File: config.mk
export PLATFORM = ihp-sg13g2
export DESIGN_NAME = window_feeder
export DESIGN_NICKNAME = d
export VERILOG_FILES = /design/src/rtl/window_feeder.sv
export SDC_FILE = /design/constraint.sdc
export NUM_CORES = 1
export LEC_CHECK = 0
export ABC_AREA = 1
export BUFFER_PORTS_ARGS = -buffer_cell sg13g2_buf_2
export CAP_MARGIN = 20
export CORE_ASPECT_RATIO = 0.75
export CORE_MARGIN = 24
export CORE_UTILIZATION = 56
export DETAILED_ROUTE_END_ITERATION = 6
export PLACE_DENSITY_LB_ADDON = 0.1
export SETUP_SLACK_MARGIN = 0.4
export SYNTH_ARGS = -nofsm -noshare
export SYNTH_HDL_FRONTEND = slang
export SYNTH_SLANG_ARGS = --single-unit
File: constraint.sdc
create_clock -name clk -period 1 [get_ports clk]
set_input_delay 0 -clock clk [delete_from_list [all_inputs] [get_ports clk]]
set_output_delay 0 -clock clk [all_outputs]
set_load 0.01 [all_outputs]
File: src/rtl/window_feeder.sv
// Serial pixel stream to parallel IMG_NB-wide window for 1-D MAC chains.
// Optional zero padding keeps one output window per input pixel.
module window_feeder #(
  parameter int IMG_WIDTH = 16,
  parameter int IMG_NB    = 3,
  parameter int ROW_LEN   = 8,
  parameter int PAD       = 0
) (
  input  logic                          clk,
  input  logic                          rst,
  input  logic [IMG_WIDTH-1:0]          pix,
  input  logic                          pix_valid,
  output logic                          pix_ready,
  output logic [IMG_WIDTH*IMG_NB-1:0]   img,
  output logic                          val,
  output logic                          last
);

  localparam int PADW = (PAD != 0) ? (IMG_NB - 1) / 2 : 0;
  localparam int WW   = IMG_WIDTH * IMG_NB;
  localparam int CW   = $clog2(ROW_LEN);
  localparam int FW   = $clog2(IMG_NB + 1);
  localparam int KW   = (PADW > 0) ? $clog2(PADW + 1) : 1;

  typedef enum logic {
    ROW,
    FLUSH
  } state_t;

  state_t               state;
  logic [WW-1:0]        win;
  logic [WW-1:0]        shifted;
  logic [IMG_WIDTH-1:0] shift_in;
  logic [CW-1:0]        col;
  logic [FW-1:0]        fill;
  logic [FW-1:0]        fill_nx;
  logic [KW-1:0]        kcnt;
  logic                 acc;
  logic                 row_end;

  assign pix_ready = (state == ROW) && !rst;
  assign acc       = pix_valid && pix_ready;
  assign row_end   = (col == CW'(ROW_LEN - 1));

  // Flush cycles push zeros in as the newest lane.
  always_comb begin
    shift_in = '0;
    if (state == ROW) shift_in = pix;
    shifted = {shift_in, win[WW-1:IMG_WIDTH]};
    fill_nx = fill;
    if (fill != FW'(IMG_NB)) fill_nx = fill + FW'(1);
  end

  always_ff @(posedge clk) begin
    if (rst) begin
      state <= ROW;
      win   <= '0;
      col   <= '0;
      fill  <= FW'(PADW);
      kcnt  <= '0;
      img   <= '0;
      val   <= 1'b0;
      last  <= 1'b0;
    end else begin
      val  <= 1'b0;
      last <= 1'b0;
      unique case (state)
        ROW: begin
          if (acc) begin
            win  <= shifted;
            col  <= col + CW'(1);
            fill <= fill_nx;
            if (fill_nx == FW'(IMG_NB)) begin
              val <= 1'b1;
              img <= shifted;
            end
            if (row_end) begin
              if (PADW == 0) begin
                last <= 1'b1;
                win  <= '0;
                col  <= '0;
                fill <= FW'(PADW);
              end else begin
                state <= FLUSH;
                kcnt  <= KW'(PADW);
              end
            end
          end
        end
        FLUSH: begin
          win  <= shifted;
          val  <= 1'b1;
          img  <= shifted;
          kcnt <= kcnt - KW'(1);
          // Restart shares the edge of the final zero shift.
          if (kcnt == KW'(1)) begin
            last  <= 1'b1;
            state <= ROW;
            win   <= '0;
            col   <= '0;
            fill  <= FW'(PADW);
          end
        end
        default: state <= ROW;
      endcase
    end
  end

endmodule

## Word level (Yosys, flattened, before mapping)

Index checks and enable logic that the tools add are counted.
W data, S select, Z words.

- Add/subtract/negate cells: 3
- Equality and inequality tests: 6
- Muxes and demuxes: 25
- Bitwise operators: 1
- Reduce and logical (&&, ||, !) cells: 6

Operator list:

| cell | number |
|---|---|
| $mux W48 | 5 |
| $pmux W48 S2 | 2 |
| $mux W16 | 1 |
| $mux W3 | 3 |
| $mux W2 | 4 |
| $mux W1 | 6 |
| $pmux W3 S2 | 1 |
| $ne A2 B1 Y1 const B | 2 |
| $ne A2 B2 Y1 const B | 2 |
| $pmux W1 S2 | 2 |
| $pmux W2 S2 | 1 |
| $reduce_and A2 Y1 | 2 |
| $add A3 B1 Y3 const B | 1 |
| $eq A3 B3 Y1 const B | 1 |
| $add A2 B1 Y2 const B | 1 |
| $eq A2 B2 Y1 const B | 1 |
| $logic_and A1 B1 Y1 | 2 |
| $reduce_or A2 Y1 | 1 |
| $logic_not A1 Y1 | 1 |
| $not A1 Y1 | 1 |
| $sub A1 B1 Y1 const B | 1 |

- Register bits: 105
- Input bits: 19
- Output and inout bits: 51
- Word-level logic and storage cells: 49

## Logic depth before layout (Yosys ltp)

Gate-level depths: netlist of the first run.

- Word-level depth: 6
- Gate-level depth with buffers: 8

## Worst setup path before layout of the first run

No wires, ideal clock.

- Kind: reg2reg
- From: register state
- To: register img[33]
- Arrival time: 832 ps
- Path slack: 49 ps
- Cell stages (with the launch flop): 8
- Period minus slack after synthesis: 951 ps
- Path through: dfrbpq_1 buf_4 nor2_2 nand2_2 inv_2 nand2_2 o21ai_1 nor2_1

- Longest elaborated chain between the ends: 5
- Elaborated cells between the ends (all ways): 10
- Those cells by class: 2 x eq/ne; 4 x mux; 1 x bitwise; 3 x reduce/logical

RTL lines:

| what | RTL line | text |
|---|---|---|
| start: declaration | 30 | `state_t state;` |
| start signal: assignment | 56 | `state <= ROW;` |
| start signal: assignment | 84 | `state <= FLUSH;` |
| start signal: assignment | 98 | `state <= ROW;` |
| $not A1 Y1 (no line) | - |  |
| $logic_and A1 B1 Y1 | 41 | `assign pix_ready = (state == ROW) && !rst;` |
| named net pix_ready | 13 | `output logic pix_ready,` |
| $logic_and A1 B1 Y1 | 42 | `assign acc = pix_valid && pix_ready;` |
| $ne A2 B2 Y1 (no line) | - |  |
| $reduce_and A2 Y1 (no line) | - |  |
| end signal: assignment | 75 | `img <= shifted;` |
| end signal: assignment | 93 | `img <= shifted;` |
| end: declaration | 14 | `output logic [IMG_WIDTH*IMG_NB-1:0] img,` |

The timed path passes the listed nets, and every way through them passes these cells. The select of a mux whose other input is x is not followed.
A chain may end at the register's enable or synchronous reset.

## Worst setup path in the final report of the first run

- From: register state
- To: register win[16]

- Longest elaborated chain between the ends: 4
- Elaborated cells between the ends (all ways): 5
- Those cells by class: 1 x eq/ne; 1 x mux; 1 x bitwise; 2 x reduce/logical

RTL lines:

| what | RTL line | text |
|---|---|---|
| $not A1 Y1 (no line) | - |  |
| $logic_and A1 B1 Y1 | 41 |  |
| $logic_and A1 B1 Y1 | 42 |  |
| $ne A2 B2 Y1 (no line) | - |  |
| end signal: assignment | 70 | `win <= shifted;` |
| end signal: assignment | 91 | `win <= shifted;` |
| end: declaration | 31 | `logic [WW-1:0] win;` |

Parallel ways exist; a longest one is shown, timed or not.

==> qor.yml, run 1 <==
place.gp.congestion: 0.485
cts_root_buf: "buf_4"
cp.arrival_ns: 1.25
routed_wl_um: 25800
clkTransAtPathRegs_ns: 0.04
cp-end-kind: "flop"
maxCapViolations: 0
setup-violations-final: 18
htree_levels: 4
area_delta_synth_final_pct: 61.5
finalPower_w: 0.00785
dieHeight_um: 146
tap_cells: 0
yosysWarnings: 1
hold_class: "primary input to flop"
hold_violations: 1
hold_buffers: 17
first_iter_violations: 695
cts.sinks: 89
clkLatencyLatePin_ns: 0.35
leakagePower_nw: 186
final_cells: 748
cp.required_ns: 1.21
power.density_nw_per_um2: 674
grt_pass1_vias: 4220
firstDrtPassIters: 4
grt_max_degree: 17
start_util_pct: 58.4
synth-seq-cells: 89
status: "complete, but fails checks"
rsz0062_at_grt: "yes"
io_buffer_count: 69
peakVddDrop_mv: 5.96
core-area_um2: 12300
drv_fanout: 1
routedWlPerCell_um: 34.5
cts_buffers: 17
synth_cell_type_count: 20
final_util_pct: 94.4
drc: 0
ioPinCount: 70
die_width_um: 179
avgSynthCellArea_um2: 16.1
layout-drive-gt1-share_pct: 40.9
multi_input_area_um2: 3150
seq_area_um2: 4400
setup_tns_ns: -0.315
period_needed_ns: 1.04
tightest_slew_ns: 0.298
dieArea_um2: 26200
failed_checks: "negative hold slack, max-fanout violations, negative setup slack"
grt_pass1_wl_um: 30700
vias: 4773
netlist_instances: 447
num_rows: 25
synth-seq-area-share_pct: 60.5
startpoint_type: "flop"
max-slew-margin-rel_pct: 88.1
hold-worst-slack_ns: -0.0370
fmax_mhz: 957
place_hpwl_um: 11600
crit_path_max_fanout: 7
grt.overflow.total: 0
cts_tree: "built"
postRouteAntennaNets: 0
synth_area_um2: 7210
fin_ws_ns: -0.0449
cts_buffer_depth: 2
finalCritPeriodShare_pct: 104
worstSetupPathType: "flop to flop"
dp.cells: 630
clock_skew_ns: 0.00739
slew_viol_final: 0
vias_per_cell: 6.38
nFillCells: 214
n_antenna_cell: 0
track_usage_pct: 10.5
ys.flop_type: "dfrbpq_1"
final_nets: 762
antenna_found_initial: 0
==> power breakdown <==
group / switching, W / internal (W)
registers: 0.0000584 / 0.00492
clock network: 0.00105 / 0.00123
logic: 0.000333 / 0.000264
total: 0.00144 / 0.00641
==> final timing paths <==
kind / from / end / slack [ns] / cells past startpoint
worst max-delay path: state / win[16] / -0.04 / 6
worst min-delay path: pix_valid / col[0] / -0.04 / 4
worst max register to register: state / win[16] / -0.04 / 6
worst min register to register: img[34] / img[34] / 0.31 / 2
==> cell usage after synthesis, drive strengths merged, types with 2 or more instances <==
library cell / count / share of area (%)
a21oi: 37 / 4.7
buf: 29 / 3.5
dfrbpq: 89 / 60
inv: 14 / 1.1
nand2: 74 / 7.5
nand2b: 2 / 0.25
nand3: 12 / 1.5
nor2: 126 / 13
nor2b: 3 / 0.38
nor3: 49 / 6.2
o21ai: 9 / 1.1
==> placed cells by master (no fill, tap or decap) <==
cell type      instances
nand2b_1               2
a22oi_1                1
nor2_1                71
a21oi_2               20
nand3_1               12
nor2b_1                1
o21ai_1                9
nand2_2               28
a21oi_1               17
nor2_2                55
dfrbpq_1              65
dfrbpq_2              24
nor2b_2                2
buf_2                 63
nand2_1               46
inv_2                  7
nor3_2                33
buf_16                10
nand3b_1               1
dlygate4sd3_1         17
inv_1                 11
tiehi                 89
buf_8                 56
buf_4                  5
inv_4                  3
nor3_1                16
buf_1                 84
==> cell type report <==
cell class / count / share of cell area [%]
Clock buffer: 17 / 3.37
Clock inverter: 7 / 0.327
Inverter: 14 / 0.904
Multi-Input combinational cell: 314 / 27.0
Sequential cell: 89 / 37.8
Tie cell: 89 / 5.55
Timing Repair Buffer: 218 / 25.0
==> flip-flops by register name (all words and copies together) (netlist names) <==
signal	flops
last	1
kcnt	1
img	48
col	3
fill	2
state	1
win	32
val	1
==> cells by family (layout without fill, tap and decap cells) <==
kind of cell	after synthesis	in the layout	synth area share, %
flip-flops	89	89	60.5
AND/OR/NAND/NOR	267	267	28.8
AO/OA/AOI/OAI	47	47	6.01
other	1	89	0.101
buffers and inverters	43	256	4.60
==> critical path: stages (launching register included) <==
cell and delay (ns):
dfrbpq_2 0.24, nand2_2 0.11, buf_8 0.11, nand2_1 0.07, nor2_1 0.13, nand2_1 0.13
a21oi_1 0.11
==> through the flow <==
step / area, um^2 / hold slack [ns] / setup WS, ns
global placement: 8680 / 0.194 / 0.0326
floorplan: 8010 / 0.116 / 0.0676
finish: 11600 / -0.0370 / -0.0449
global route: 11600 / -0.0610 / -0.114
CTS: 11100 / -0.0576 / 0.0877
detailed placement: 8680 / 0.200 / -0.0650
==> metal layers <==
layer / up-vias / global-route usage [%] / routed length, um
Metal3: 411 / 14.3 / 9700
Metal2: 2340 / 28.1 / 12800
Metal5: - / 0 / 58
Metal1: 2016 / - / -
Metal4: 6 / 1.11 / 3270
==> repair_timing <==
action	CTS	global route
cloned	0	0
endpoints found under the hold margin	37	1
gates resized for setup	196	80
setup buffers	60	17
pin swaps	44	20
setup endpoints to repair	140	140
Note: power is estimated with default switching activity, not from simulation.
==> run 2: changes to the inputs <==
--- a/config.mk
+++ b/config.mk
@@ -12,8 +12,8 @@
 export CORE_MARGIN = 24
 export CORE_UTILIZATION = 56
 export DETAILED_ROUTE_END_ITERATION = 6
+export MAX_ROUTING_LAYER = Metal4
 export PLACE_DENSITY_LB_ADDON = 0.1
-export SETUP_SLACK_MARGIN = 0.4
 export SYNTH_ARGS = -nofsm -noshare
 export SYNTH_HDL_FRONTEND = slang
 export SYNTH_SLANG_ARGS = --single-unit
==> qor.yml, run 2 (synthesis results as in run 1) <==
setup-violations-final: 0
use_metal4_pct: 0.0341
finalCritPeriodShare_pct: 97.7
num_rows: 25
grt_pass1_vias: 3715
track_usage_pct: 10.9
fmax_mhz: 1020
hold_violations: 0
nFillCells: 533
routedWlPerCell_um: 22.1
start_util_pct: 58.4
slew_viol_final: 0
drc: 0
maxCapViolations: 0
power.density_nw_per_um2: 770
routed_wl_um: 15000
hold-worst-slack_ns: 0.234
ff2ff_path_depth: 7
firstDrtPassIters: 4
final_common_cell: "nor2_1"
clkTransAtPathRegs_ns: 0.04
n_antenna_cell: 0
grt_max_degree: 17
postRouteAntennaNets: 0
path_cells: "buf_8, nor2_2, nand2_2, inv_4, nand2_2, o21ai_1, nor2_1"
cp_top_family: "simple AND/OR/NAND/NOR gates"
leakagePower_nw: 228
max-slew-margin-rel_pct: 90.4
peakVddDrop_mv: 9.74
tap_cells: 0
cts_root_buf: "buf_4"
ioPinCount: 70
metal2_usage_pct: 19.2
drv_fanout: 1
crit_top_cell: "nand2_2"
startpoint_type: "flop"
cp.required_ns: 1.22
top_register: "img"
holdPathStages: 4
final_area_um2: 9670
globalRoutemetal3Util_pct: 13.0
worstSetupPathType: "flop to flop"
cts_buffers: 17
vias: 3499
io_buffer_count: 69
antenna_found_initial: 0
cp.arrival_ns: 1.19
place_hpwl_um: 11700
cts_tree: "built"
dieHeight_um: 146
tightest_slew_ns: 0.241
largest_registers: "img x48, win x32, col x3"
crit_path_max_fanout: 8
htree_levels: 4
cts_buffer_depth: 2
cp_slowest_stage_delay_ns: 0.23
clock_skew_ns: 0.00431
layout-drive-gt1-share_pct: 19.6
core-area_um2: 12300
die_width_um: 179
grt.overflow.total: 0
dieArea_um2: 26200
status: "complete, but fails checks"
area_delta_synth_final_pct: 34.1
cp-end-kind: "flop"
critPathSlowestCell: "dfrbpq_2"
grt_pass1_wl_um: 24000
grt.busiest_layer: "Metal2"
finalPower_w: 0.00745
reg2reg_setup_slack_ns: 0.02
period_needed_ns: 0.977
place.gp.congestion: 0.609
place_area_um2: 8730
cts.sinks: 89
clkLatencyLatePin_ns: 0.33
first_iter_violations: 167
final_nets: 692
crit_cells: 7
final_cell_mix: "123 x nor2_1, 89 x tiehi, 88 x dfrbpq_1, 78 x buf_2, 66 x nand2_1"
rsz0062_at_grt: "yes"
largest_reg_flops: 48
path_buf_inv: 2
failed_checks: "max-fanout violations"
hold_class: "primary input to flop"
vias_per_cell: 5.16
==> run 2: changes by cell type in the layout (fill, tap and decap cells not counted), sizes merged <==
cell / change
buf: -71
dlygate4sd3: +1
==> run 2: worst reg2reg max path: cells and delay by family, from the launching register on <==
family          cells  stage delay (ns)
simple gates        4             0.36
flops               1             0.23
buf+inv             2             0.14
compound gates      1             0.13
==> run 2: final timing paths <==
check | end | from
max | img[39] | state
min | win[41] | pix[9]
max reg2reg | img[39] | state
min reg2reg | img[2] | win[18]
==> run 2: repair_timing <==
| action | 4_1_cts | 5_1_grt |
|---|---|---|
| hold buffers | 18 | 0 |
| endpoints found under the setup margin | 7 | 59 |
| endpoints found under the hold margin | 37 | 0 |
| setup buffers | 0 | 5 |
| pin swaps | 1 | 4 |
| resized for setup | 6 | 34 |
==> run 2: stage by stage <==
stage	instances	worst slack (ns)	utilization, %	setup TNS [ns]
global placement	632	0.0621	70.8	0
detailed placement	632	-0.00202	70.8	-0.00202
global route	678	-0.0573	78.4	-1.01
floorplan	535	0.0493	-	0
CTS	674	0.00136	77.0	0
finish	678	0.0231	78.4	0
==> run 2: routing by layer <==
layer	up-vias	wire length, um
Metal3	58	6870
Metal1	1877	-
Metal5	-	0
Metal2	1564	7740
Metal4	0	365
==> run 2: power by group <==
part | switching, W | internal (W)
clock network | 0.000892 | 0.00123
registers | 0.0000411 | 0.00492
logic | 0.000211 | 0.000161
total | 0.00114 | 0.00630
==> run 2: cell type report <==
type	instances	area, um^2	share of cell area (%)
multi-input cells	314	2560	26.5
tie cells	89	646	6.68
inverters	14	90.7	0.938
clock buffers	17	392	4.05
flip-flops and latches	89	4360	45.1
clock inverters	7	38.1	0.394
repair buffers	148	1580	16.3
==> run 3: changes to the inputs <==
--- a/config.mk
+++ b/config.mk
@@ -6,11 +6,13 @@
 export NUM_CORES = 1
 export LEC_CHECK = 0
 export ABC_AREA = 1
-export BUFFER_PORTS_ARGS = -buffer_cell sg13g2_buf_2
+export BUFFER_PORTS_ARGS = -buffer_cell sg13g2_buf_4
 export CAP_MARGIN = 20
+export CELL_PAD_IN_SITES_DETAIL_PLACEMENT = 1
+export CELL_PAD_IN_SITES_GLOBAL_PLACEMENT = 1
 export CORE_ASPECT_RATIO = 0.75
 export CORE_MARGIN = 24
-export CORE_UTILIZATION = 56
+export CORE_UTILIZATION = 44
 export DETAILED_ROUTE_END_ITERATION = 6
 export MAX_ROUTING_LAYER = Metal4
 export PLACE_DENSITY_LB_ADDON = 0.1
==> qor.yml, run 3 (synthesis results as in run 1) <==
grt.overflow.total: 0
leakagePower_nw: 319
dp.cells: 631
place_hpwl_um: 13200
hold_class: "primary input to flop"
slew_viol_final: 0
rsz0062_at_grt: "yes"
core-area_um2: 15600
layout-drive-gt1-share_pct: 21.4
drc: 0
area_delta_synth_final_pct: 45.9
path_buf_inv: 3
postRouteAntennaNets: 0
cts_buffers: 17
dieHeight_um: 159
tightest_slew_ns: 0.218
power.density_nw_per_um2: 852
vias: 3626
final_cells: 683
cts_tree: "built"
max-slew-margin-rel_pct: 91.3
clockPowerShare_pct: 39.9
final_common_cell: "nor2_1"
period_needed_ns: 0.997
worstSetupPathType: "flop to flop"
seq_area_um2: 4370
grt_max_degree: 17
final_cell_mix: "114 x nor2_1, 89 x tiehi, 86 x dfrbpq_1, 78 x buf_4, 72 x nand2_1"
dieArea_um2: 31100
n_antenna_cell: 0
first_iter_violations: 140
cp-end-kind: "flop"
cp_top_family: "buffers and inverters"
final_nets: 697
clkLatencyLatePin_ns: 0.30
grt_pass1_vias: 3929
peakVddDrop_mv: 13.9
intPower_w: 0.00753
cp_slowest_stage_delay_ns: 0.21
finalCritPeriodShare_pct: 99.7
start_util_pct: 46.2
largest_reg_flops: 48
combPwrFrac_pct: 4.6
multi_input_area_um2: 2620
status: "complete, but fails checks"
fmax_mhz: 1000
routedWlPerCell_um: 26.8
crit_path_max_fanout: 8
startpoint_type: "flop"
clkTransAtPathRegs_ns: 0.03
vias_per_cell: 5.31
final_util_pct: 67.4
htree_levels: 4
finalPower_w: 0.00896
seqPwrFrac_pct: 55.5
path_cells: "a21oi_2, buf_4, buf_8, buf_1, a21oi_1, nor3_1"
critPathSlowestCell: "dfrbpq_2"
setup-violations-final: 0
routed_wl_um: 18300
firstDrtPassIters: 4
tap_cells: 0
top_register: "img"
ioPinCount: 70
die_width_um: 196
cp.required_ns: 1.15
nFillCells: 992
grt_pass1_wl_um: 28000
p_sw_w: 0.00143
cts_buffer_depth: 2
failed_checks: "max-fanout violations"
cts_root_buf: "buf_8"
clock_skew_ns: 0.00663
place.gp.congestion: 0.634
cts.sinks: 89
num_rows: 28
hold_violations: 0
antenna_found_initial: 0
maxCapViolations: 0
drv_fanout: 1
cp.arrival_ns: 1.15
io_buffer_count: 69
swShare_pct: 16.0
track_usage_pct: 10.8
largest_registers: "img x48, win x32, col x3"
==> run 3: final cells by class <==
cell class | instances | share of cell area (%)
clock buffer | 17 | 7.12
clock inverter | 7 | 0.362
tie | 89 | 6.14
sequential | 89 | 41.5
timing repair buffer | 153 | 19.2
multi-input combinational | 314 | 24.9
inverter | 14 | 0.776
==> run 3: timing repair <==
| action | 4_1_cts | 5_1_grt |
|---|---|---|
| resized for setup | 5 | 38 |
| setup buffers | 2 | 5 |
| pin swaps | 1 | 3 |
| hold endpoints to repair | 35 | 0 |
| hold buffers | 21 | 0 |
| setup endpoints to repair | 24 | 51 |
==> run 3: per-layer routing <==
metal	part of all wire [%]	up-vias	GRT usage [%]	routed length (um)
Metal1	-	1896	-	-
Metal2	57	1705	19.9	10300
Metal3	43	25	12.1	7840
Metal4	0.50	0	0	91
Metal5	0	-	-	0
==> run 3: final timing paths <==
path	startpoint	end	slack, ns	cells past startpoint
max	state	win[46]	0.003	6
min	pix[14]	img[46]	0.03	5
max reg2reg	state	win[46]	0.003	6
min reg2reg	kcnt	state	0.31	1
==> run 3: tightest hold or removal path, cell delays in order <==
cell and delay, ns:
buf_4 0.06, nand2_1 0.04, inv_1 0.07, nor2_2 0.09
nor3_1 0.04
==> run 3: through the flow <==
| stage | instance area (um^2) | hold WS (ns) | setup WS (ns) | setup TNS, ns |
|---|---|---|---|---|
| floorplan | 7850 | 0.116 | 0.0493 | 0 |
| global placement | 9120 | 0.171 | 0.0337 | 0 |
| detailed placement | 9120 | 0.172 | -0.0755 | -0.609 |
| CTS | 10300 | 0.0196 | 0.00511 | 0 |
| global route | 10500 | 0.0247 | -0.0494 | -0.232 |
| finish | 10500 | 0.0332 | 0.00261 | 0 |
==> run 3: power groups by stage <==
stage          Sequential (W)  Clock [W]  Combinational (W)
5_1_grt               0.00498    0.00376           0.000460
6_report              0.00497    0.00357           0.000415
3_3_place_gp          0.00501          0           0.000319
3_5_place_dp          0.00501          0           0.000331
4_1_cts               0.00497    0.00363           0.000389
2_1_floorplan         0.00500          0           0.000181
